**src/rtl/scpu_ifetch_pkg.sv**
```systemverilog
// Shared encodings for the instruction-fetch / PC stage.
package scpu_ifetch_pkg;

    // Fetch-stage FSM states.
    typedef enum logic [1:0] {
        IF_IDLE  = 2'd0,
        IF_FETCH = 2'd1,
        IF_EXEC  = 2'd2
    } if_state_e;

    // Next-PC select encodings driven by the control unit on Branch[1:0].
    localparam logic [1:0] NPC_SEQ = 2'b00;
    localparam logic [1:0] NPC_BR  = 2'b01;
    localparam logic [1:0] NPC_J   = 2'b10;
    localparam logic [1:0] NPC_JR  = 2'b11;

    // Default PC loaded while reset is asserted.
    localparam logic [31:0] DEFAULT_RESET_PC = 32'h0000_0000;

    // Branch displacement: sign-extended 16-bit word offset turned into bytes.
    function automatic logic [31:0] br_byte_offset(input logic [15:0] imm);
        return {{14{imm[15]}}, imm, 2'b00};
    endfunction

endpackage

```
**src/rtl/scpu_npc_gen.sv**
```systemverilog
// Combinational next-PC generator: sequential, branch, jump and register-jump
// targets, plus a flag for a register target that is not word aligned.
module scpu_npc_gen
    import scpu_ifetch_pkg::*;
(
    input  logic [31:0] pc,
    input  logic [25:0] inst,        // instruction bits [25:0]: jump index / branch immediate
    input  logic [1:0]  Branch,
    input  logic [31:0] rs_data,
    output logic [31:0] next_pc,
    output logic [31:0] pc_plus4,
    output logic        jr_misalign
);

    assign pc_plus4    = pc + 32'd4;
    assign jr_misalign = (Branch == NPC_JR) && (rs_data[1:0] != 2'b00);

    // Select the next PC; all additions wrap modulo 2^32.
    always_comb begin
        next_pc = pc_plus4;
        unique case (Branch)
            NPC_SEQ: next_pc = pc_plus4;
            NPC_BR:  next_pc = pc_plus4 + br_byte_offset(inst[15:0]);
            NPC_J:   next_pc = {pc_plus4[31:28], inst[25:0], 2'b00};
            NPC_JR:  next_pc = {rs_data[31:2], 2'b00};
            default: next_pc = pc_plus4;
        endcase
    end

endmodule

```
**src/rtl/scpu_ifetch.sv**
```systemverilog
// Instruction fetch and PC stage: fetches over a req/ack port, holds the
// instruction stable while it executes, and steps the PC once per committed
// execute cycle.
module scpu_ifetch
    import scpu_ifetch_pkg::*;
#(
    parameter logic [31:0] RESET_PC = DEFAULT_RESET_PC,
    parameter int          CNT_W    = 32
) (
    input  logic             clk,
    input  logic             rst,          // asynchronous, active low
    input  logic             cpu_en,
    input  logic [1:0]       Branch,
    input  logic [31:0]      rs_data,
    output logic             imem_req,
    output logic [31:0]      imem_addr,
    input  logic             imem_ack,
    input  logic [31:0]      imem_rdata,
    output logic [31:0]      inst,
    output logic [5:0]       OPcode,
    output logic [5:0]       Fun,
    output logic [31:0]      pc,
    output logic [31:0]      pc_plus4,
    output logic             inst_valid,
    output logic             commit,
    output logic             pc_misalign,
    output logic [CNT_W-1:0] retire_cnt
);

    if_state_e        r_state;
    if_state_e        w_state_next;
    logic [31:0]      r_pc;
    logic [31:0]      r_inst;
    logic             r_inst_valid;
    logic             r_pc_misalign;
    logic [CNT_W-1:0] r_retire_cnt;

    logic [31:0]      w_next_pc;
    logic [31:0]      w_pc_plus4;
    logic             w_jr_misalign;
    logic             w_exec_step;
    logic             w_capture;

    scpu_npc_gen u_npc_gen (
        .pc          (r_pc),
        .inst        (r_inst[25:0]),
        .Branch      (Branch),
        .rs_data     (rs_data),
        .next_pc     (w_next_pc),
        .pc_plus4    (w_pc_plus4),
        .jr_misalign (w_jr_misalign)
    );

    // An ack only counts in FETCH; cpu_en only counts in EXEC.
    assign w_capture   = (r_state == IF_FETCH) && imem_ack;
    assign w_exec_step = (r_state == IF_EXEC) && cpu_en;

    // State register; reset clears it asynchronously so imem_req drops at once.
    always_ff @(posedge clk or negedge rst) begin
        if (!rst) begin
            r_state <= IF_IDLE;
        end else begin
            r_state <= w_state_next;
        end
    end

    // Next-state logic: IDLE -> FETCH -> (ack) EXEC -> (cpu_en) FETCH.
    always_comb begin
        w_state_next = r_state;
        unique case (r_state)
            IF_IDLE:  w_state_next = IF_FETCH;
            IF_FETCH: if (imem_ack) w_state_next = IF_EXEC;
            IF_EXEC:  if (cpu_en)   w_state_next = IF_FETCH;
            default:  w_state_next = IF_IDLE;
        endcase
    end

    // Instruction capture, PC step, sticky misalign flag and retire counter.
    always_ff @(posedge clk or negedge rst) begin
        if (!rst) begin
            r_pc          <= {RESET_PC[31:2], 2'b00};
            r_inst        <= 32'h0;
            r_inst_valid  <= 1'b0;
            r_pc_misalign <= 1'b0;
            r_retire_cnt  <= '0;
        end else begin
            if (w_capture) begin
                r_inst       <= imem_rdata;
                r_inst_valid <= 1'b1;
            end
            if (w_exec_step) begin
                r_pc         <= w_next_pc;
                r_inst_valid <= 1'b0;
                r_retire_cnt <= r_retire_cnt + CNT_W'(1);
                if (w_jr_misalign) begin
                    r_pc_misalign <= 1'b1;
                end
            end
        end
    end

    assign imem_req    = (r_state == IF_FETCH);
    assign imem_addr   = r_pc;
    assign inst        = r_inst;
    assign OPcode      = r_inst[31:26];
    assign Fun         = r_inst[5:0];
    assign pc          = r_pc;
    assign pc_plus4    = w_pc_plus4;
    assign inst_valid  = r_inst_valid;
    assign commit      = r_inst_valid & cpu_en;
    assign pc_misalign = r_pc_misalign;
    assign retire_cnt  = r_retire_cnt;

endmodule

```
**config.mk**
```make
export PLATFORM = ihp-sg13g2
export DESIGN_NAME = scpu_ifetch
export DESIGN_NICKNAME = d
export VERILOG_FILES = /design/src/rtl/scpu_ifetch_pkg.sv /design/src/rtl/scpu_npc_gen.sv /design/src/rtl/scpu_ifetch.sv
export SDC_FILE = /design/constraint.sdc
export NUM_CORES = 1
export LEC_CHECK = 0
export ABC_CLOCK_PERIOD_IN_PS = 7200
export BUFFER_PORTS_ARGS = -buffer_cell sg13g2_buf_2
export CORE_MARGIN = 30
export CORE_UTILIZATION = 58
export DETAILED_ROUTE_END_ITERATION = 16
export HOLD_SLACK_MARGIN = 0.12
export PLACE_DENSITY = 0.88
export SETUP_SLACK_MARGIN = 0.1
export SLEW_MARGIN = 20
export SYNTH_ARGS = -nofsm -noshare
export SYNTH_HDL_FRONTEND = slang
export SYNTH_SLANG_ARGS = --single-unit
```
**constraint.sdc**
```tcl
create_clock -name clk -period 7.2 [get_ports clk]
set_input_delay 1.08 -clock clk [delete_from_list [all_inputs] [get_ports clk]]
set_output_delay 1.08 -clock clk [all_outputs]
set_load 0.01 [all_outputs]
```
======== Yosys cells after proc, flatten, opt, wreduce, memory -nomap -nowiden ========
Index checks and enable logic that the tools add are counted.
cells by class
  add/sub/neg operators ................... 3
  equal/unequal tests ..................... 7
  mux-type cells .......................... 6
  bitwise operators ....................... 1
  reduce and logical (&&, ||, !) cells .... 9
operator list
  kind                                                                      count
  32-bit one-hot mux with 4 select lines                                    1
  32-bit by 1-bit adder with 32-bit output (second input constant)          1
  32-bit by 3-bit adder with 32-bit output (second input constant)          1
  32-bit adder                                                              1
  2-bit equality test (second input constant)                               3
  2-bit one-hot mux with 3 select lines                                     1
  2-bit by 1-bit equality test with 1-bit output (second input constant)    2
  2-bit zero test                                                           2
  2-bit 2-to-1 mux                                                          2
  2-bit AND reduction                                                       2
  2-bit nonzero test                                                        2
  1-bit logical AND                                                         3
  1-bit 2-to-1 mux                                                          2
  2-bit by 1-bit inequality test with 1-bit output (second input constant)  1
  2-bit inequality test (second input constant)                             1
  1-bit bitwise AND                                                         1
storage, ports and cells
  flip-flop bits (word level) ............. 100
  input port bits ......................... 70
  output and inout bits ................... 176
  word-level logic and storage cells ...... 32

======== Depth between registers and ports, before layout ========
Gate-level depths: netlist (run 1).
  depth in word-level cells ............... 4
  gate-level depth with buffers ........... 16

======== Hierarchy ========
From an unflattened synthesis (run 1), not the netlist that was laid out.
second synthesis, totals
  cells, all modules ...................... 874
  area total of the unflattened synthesis .. 13326.2 um2
modules (own cells, without submodules)
  module        times used  cells each  area an instance (um2)
  scpu_ifetch   1           323         7642.3
  scpu_npc_gen  1           551         5684.0

======== Least setup slack after synthesis (run 1) ========
Ideal clock, no wire load.
  kind .................................... input port to flip-flop
  start ................................... in cpu_en
  end ..................................... reg r_retire_cnt[30], in the netlist retire_cnt[30]
  data arrival time ....................... 3003 ps
  required time ........................... 7077 ps
  slack ................................... 4074 ps
  stages .................................. 14
  buffers on the path ..................... 3
  path through ............................ nand3b_1 > buf_4 > nor4_2 > nand4_1 > nor4_2 > and4_1 > buf_4 > and4_1 > nand4_1 > nor2_1 > and4_1 > buf_8 > nand4_1 > xnor2_1
between the ends
  cells in the longest elaborated chain, start to end .. 1
ends and longest elaborated chain
  what                  line               source
  start, declared       scpu_ifetch.sv:12  input logic cpu_en,
  1-bit logical AND     scpu_ifetch.sv:56  assign w_exec_step = (r_state == IF_EXEC) && cpu_en;
  end signal, assigned  scpu_ifetch.sv:94  r_retire_cnt <= r_retire_cnt + CNT_W'(1);
  end, declared         scpu_ifetch.sv:36  logic [CNT_W-1:0] r_retire_cnt;
No other way between the ends.
A chain may end at the register's enable or synchronous reset.

======== Worst setup path after layout (run 1) ========
  start ................................... reg r_pc[6], in the netlist imem_addr[6]
  end ..................................... out pc_plus4[31]
between the ends
  cells in the longest elaborated chain, start to end .. 1
ends and longest elaborated chain
  what                                      line                source
  start, declared                           scpu_ifetch.sv:32   logic [31:0] r_pc;
  start signal, assigned                    scpu_ifetch.sv:81   r_pc <= {RESET_PC[31:2], 2'b00};
  start signal, assigned                    scpu_ifetch.sv:92   r_pc <= w_next_pc;
  32-bit by 3-bit adder with 32-bit output  scpu_npc_gen.sv:15  assign pc_plus4 = pc + 32'd4;
  end, declared                             scpu_ifetch.sv:23   output logic [31:0] pc_plus4,
No other way between the ends.

==> results of run 1 <==
==> cells in the final DEF, fill, tap and decap left out, drive strengths merged <==
cell type  instances
buf              342
nand2             98
dfrbpq            98
o21ai             82
xnor2             62
mux2              61
inv               50
nor2              47
a21oi             45
nand3             43
and2              25
xor2              21
a22oi             21
nor3              21
nor4              21
nand4             17
a21o              17
a221oi            17
nand2b            16
or2               16
nor2b             15
and3              13
and4              10
or4                6
nand3b             6
tielo              6
or3                3
mux4               2
==> power groups by stage <==
| stage | combinational [uW] | sequential (uW) | clock (uW) |
|---|---|---|---|
| 3_3_place_gp | 1360 | 1130 | 0 |
| 3_5_place_dp | 1390 | 1140 | 0 |
| 6_report | 1410 | 1130 | 509 |
| 4_1_cts | 1400 | 1130 | 518 |
| 5_1_grt | 1530 | 1160 | 538 |
| 2_1_floorplan | 947 | 1100 | 0 |
==> layer usage <==
metal	routed length [um]	global-route usage, %	up-vias
Metal1	-	-	3761
Metal2	18400	26.2	3408
Metal3	16100	16.3	304
Metal4	1870	0.396	8
Metal5	48	0	-
==> layout make-up <==
| class | count | share of cell area [%] |
|---|---|---|
| timing repair buffer | 325 | 17.3 |
| sequential | 98 | 29.7 |
| clock inverter | 14 | 0.471 |
| multi-input combinational | 685 | 46.4 |
| clock buffer | 17 | 4.64 |
| inverter | 36 | 1.21 |
| tie | 6 | 0.269 |
==> cell families after synthesis <==
group / Yosys count
multiplexers: 63
AO/OA/AOI/OAI: 182
flip-flops: 98
other: 1
AND/OR/NAND/NOR: 357
XOR/XNOR: 83
buffers and inverters: 172
==> stage by stage <==
stage | hold slack (ns) | instances | power, uW | utilization (%) | setup WS (ns)
3_5_place_dp | 0.283 | 1150 | 2530 | 66.5 | 3.51
6_report | 0.284 | 1181 | 3050 | 70.0 | 3.47
2_1_floorplan | 0.284 | 961 | 2050 | - | 4.07
4_1_cts | 0.291 | 1181 | 3060 | 70.0 | 3.53
3_3_place_gp | 0.272 | 1150 | 2490 | 66.5 | 3.70
5_1_grt | 0.308 | 1181 | 3230 | 70.0 | 3.27
==> final timing paths <==
kind	end	slack (ns)	cells past startpoint
max	pc_plus4[31]	3.47	9
min	retire_cnt[31]$_DFFE_PN0P_	0.28	1
max reg2reg	imem_addr[26]$_DFFE_PN0P_	3.94	15
min reg2reg	retire_cnt[31]$_DFFE_PN0P_	0.28	1
max in group asynchronous	imem_addr[23]$_DFFE_PN0P_	5.12	5
min in group asynchronous	inst[31]$_DFFE_PN0P_	1.05	1
==> critical path, cell delays in order, from the launching register on <==
cell and delay [ns]:
dfrbpq_1 0.26, nand4_1 0.36, or4_1 0.37, nor4_2 0.31, and3_1 0.28, nand3_1 0.21
nor2_2 0.17, nand2_1 0.11, xnor2_1 0.16, buf_2 0.14
==> sequential cells by signal (all words and copies together), names as in the netlist <==
signal       cells
inst            32
retire_cnt      32
imem_addr       30
r_state          2
inst_valid       1
pc_misalign      1
==> impl_metrics.yaml, run 1 <==
cells_and_area:
  multi_input_area_um2: 7510
  drive_above_1_share_pct: 22.4
  regArea_um2: 4800
  fillers: 1125
  nets: 1239
  area_growth_pct: 19.1
  fin_area_um2: 16200
  antenna_cells: 0
yosys:
  synthMuxAreaShare_pct: 8.72
  synthCells: 956
  synth_cell_types: 35
  synth_flop_cell: "dfrbpq_1"
  syn_area_um2: 13600
  syn_area_per_cell_um2: 14.2
  synth_comb_area_leader: "simple AND/OR/NAND/NOR gates"
  yosysTopAreaCellShare_pct: 35.4
  yosysMostFrequentCell: "buf_1"
  synthTopCellsByArea: "dfrbpq_1, mux2_1, xnor2_1"
  yosys.area.top_type: "dfrbpq_1"
  synthXorXnorAreaFrac_pct: 8.88
  synth_warnings: 1
  synth.top_cells.by_count: "buf_1, dfrbpq_1, nand2_1"
  ys_ff_latch: 98
  synthSimpleGateAreaFrac_pct: 24.2
  yosysSeqAreaShare_pct: 35.4
  synth_compound_area_share_pct: 13.6
timing:
  final_hold_viol_count: 0
  max_freq_mhz: 268
  drv_fanout: 1
  tightest_slew_ns: 0.478
  rsz0062_at_grt: "no"
  fin_crit_sh_pct: 51.8
  drv_slew: 0
  setup_violations: 0
  period_minus_slack_ns: 3.73
  skew_ns: 0.00574
  tns_ns: 0
  relSlewSlack_pct: 80.9
routing:
  vias: 7481
  routed_via_density: 6.33
  drc: 0
  drt_pass1_iterations: 5
  drtIter0Drc: 551
  ant_nets: 0
  routedWlPerCell_um: 30.8
  routed_wl_um: 36400
setup_path:
  crit_path_end_kind: "output port"
  critPathKind: "flip-flop to output port"
  crit_start: "imem_addr[6]$_DFFE_PN0P_"
  path_max_fanout: 8
  r2r-start: "imem_addr[2]$_DFFE_PN0P_"
  crit_arrival_ns: 2.65
  cp_data_required_time_ns: 6.12
  critPathLaunchType: "flip-flop"
global_routing:
  grt_pass1_wl_um: 53900
  grt_pass1_vias: 7380
  overflow: 0
  grt_max_degree: 17
  grt_use_total_pct: 10.5
  antenna_found_initial: 0
clocking:
  clock_sinks: 98
  postCtsSetupRepairBufs: 0
  clk_pin_slew_ns: 0.03
  htreeDepth: 4
  cts_root_buffer: "buf_8"
  holdBufCountCts: 0
  postCtsResizedCells: 0
  clk_path_buf_depth: 2
  cts_buffers: 17
  clk_latency_ns: 0.30
  cts_tree: "done"
power_and_ir_drop:
  intPower_uw: 1960
  power.leakage_uw: 0.536
  p_clk_share_pct: 16.7
  power.density_nw_per_um2: 189
  switching_share_pct: 35.7
  peakVddDrop_uv: 13500
  p_sw_uw: 1090
  seqPwrFrac_pct: 37.2
  combPwrFrac_pct: 46.1
floorplanning:
  ios: 246
  nWellTaps: 0
  row_count: 40
  die_x_um: 213
  die_area_um2: 45300
  initial_utilization_pct: 58.8
  die_h_um: 213
  fp.coreArea_um2: 23100
place:
  place_area_um2: 15300
  hpwlAfterDp_um: 29900
  gp_congestion: 0.604
  port_buffers: 239
outcome:
  failed_checks: "max-fanout violations"
  outcome: "finished with violations"
worst_hold_path:
  min_from: "retire_cnt[31]$_DFFE_PN0P_"
  min_path_type: "flip-flop to flip-flop"
run:
  cap_violations: 0
(Power assumes the default switching activity.)
==> run 2: changes to the inputs <==
ABC_CLOCK_PERIOD_IN_PS = 3900   (was 7200)
CORE_UTILIZATION = 55   (was 58)
PLACE_DENSITY = 0.84   (was 0.88)
clock period = 3.9 ns   (was 7.2 ns; I/O delays follow)
==> run 2 against run 1 <==
The flow still finishes with violations (max-fanout violations). Cell area hardly changed. Sequential power is 85% higher. Sequential share of layout area about the same. Hold slack worse by 0.0017 ns. Flip-flop and latch count did not move. Via count down 1.0%. First-iteration DRC count is 6.7% lower. Setup slack worse by 2.8 ns. Non-clock buffer count up 2.
==> impl_metrics.yaml, run 2 (synthesis results as in run 1) <==
outcome:
  outcome: "finished with violations"
  failed_checks: "max-fanout violations"
floorplanning:
  die_x_um: 217
  initial_utilization_pct: 55.9
  nWellTaps: 0
  die_h_um: 217
  die_area_um2: 47100
  row_count: 41
  ios: 246
  fp.coreArea_um2: 24300
routing:
  drc: 0
  ant_nets: 0
  routed.top_layer: "Metal5"
  drtIter0Drc: 514
  routedWlPerCell_um: 30.7
  vias: 7404
  drt_pass1_iterations: 5
  wl_metal4_um: 1760
  routed-wl-metal3_um: 16300
  routed_wl_um: 36300
  wl_metal2_um: 18200
  routed_via_density: 6.26
timing:
  relSlewSlack_pct: 81.3
  period_minus_slack_ns: 3.26
  setup_violations: 0
  rsz0062_at_grt: "no"
  tightest_slew_ns: 0.469
  drv_fanout: 1
  max_freq_mhz: 307
  fin_crit_sh_pct: 83.6
  skew_ns: 0.00538
  finalWorstSetupSlack_ns: 0.641
  drv_slew: 0
  final_hold_viol_count: 0
  tns_ns: 0
clocking:
  clock_sinks: 98
  holdBufCountCts: 0
  postCtsResizedCells: 0
  clk_latency_ns: 0.30
  cts_root_buffer: "buf_8"
  cts_tree: "done"
  cts_buffers: 17
  clk_pin_slew_ns: 0.03
  clk_path_buf_depth: 2
  htreeDepth: 4
  postCtsSetupRepairBufs: 0
global_routing:
  grt_max_degree: 17
  antenna_found_initial: 0
  grt_use_total_pct: 9.90
  overflow: 0
  grt_pass1_wl_um: 53600
  grt_pass1_vias: 7323
setup_path:
  crit_arrival_ns: 2.67
  cp_data_required_time_ns: 3.31
  path_max_fanout: 8
  critPathLaunchType: "flip-flop"
  critPathKind: "flip-flop to output port"
  crit_path_end_kind: "output port"
place:
  hpwlAfterDp_um: 30300
  placed_cells: 1152
  pre_cts_slack_ns: 0.870
  gp_congestion: 0.602
  port_buffers: 239
power_and_ir_drop:
  p_sw_uw: 2000
  combPwrFrac_pct: 46.0
  fin_total_pwr_uw: 5620
  intPower_uw: 3620
  peakVddDrop_uv: 6770
  power.leakage_uw: 0.606
  p_clk_share_pct: 16.8
  power.density_nw_per_um2: 347
  seqPwrFrac_pct: 37.2
  switching_share_pct: 35.5
cells_and_area:
  antenna_cells: 0
  area_growth_pct: 19.3
  fin_cells: 1183
  final_cell_mix: "buf_2, nand2_1, dfrbpq_1, buf_1, o21ai_1"
  finish.utilization_pct: 66.7
  drive_above_1_share_pct: 22.3
  nets: 1241
  final_common_cell: "buf_2"
worst_hold_path:
  min_path_type: "flip-flop to flip-flop"
run:
  cap_violations: 0
[run 2: changes by cell type in the layout (fill, tap and decap cells not counted), sizes merged]
cell	before	now
buf	342	344
[run 2: worst paths after layout]
path                            depth (start not counted)                        from  slack, ns                    endpoint
worst max-delay path                                   10    imem_addr[3]$_DFFE_PN0P_       0.64                pc_plus4[31]
worst min-delay path                                    1  retire_cnt[31]$_DFFE_PN0P_       0.28  retire_cnt[31]$_DFFE_PN0P_
worst max register to register                         14    imem_addr[2]$_DFFE_PN0P_       0.92   imem_addr[24]$_DFFE_PN0P_
worst min register to register                          1  retire_cnt[31]$_DFFE_PN0P_       0.28  retire_cnt[31]$_DFFE_PN0P_
max in group asynchronous                               5                         rst       2.39  retire_cnt[17]$_DFFE_PN0P_
min in group asynchronous                               1                         rst       0.53         inst[3]$_DFFE_PN0P_
[run 2: final cells by class]
type                       count  area [um2]
inverter                      36         196
tie                            6        43.5
clock inverter                14        76.2
sequential                    98        4800
clock buffer                  17         749
multi-input combinational    685        7510
fill                        1239        8070
timing repair buffer         327        2810
[run 2: metrics by stage]
stage               hold slack [ns]  area, um2
CTS                           0.290      16200
detailed placement            0.281      15400
finish                        0.283      16200
floorplan                     0.284      13600
global route                  0.298      16200
global placement              0.272      15400
[run 2: power by group through the flow]
stage	combinational (uW)	clock, uW	sequential, uW
after CTS	2590	958	2090
after global placement	2540	0	2090
after global routing	2810	998	2140
after detailed placement	2580	0	2100
after floorplan	1750	0	2030
final	2580	942	2090
[run 2: worst max-delay path, stage by stage, from the launching register on]
cell and delay (ns):
dfrbpq_1 0.18, buf_1 0.16, nand4_1 0.34, or4_1 0.36, nor4_2 0.28, and3_1 0.27, nand3_1 0.22, nor2_2 0.17
nand2_1 0.11, xnor2_1 0.16, buf_2 0.14
[run 2: per-layer routing]
layer / up-vias / track usage, %
Metal3: 255 / 15.9
Metal2: 3389 / 24.1
Metal1: 3751 / -
Metal4: 9 / 0.447
Metal5: - / 0
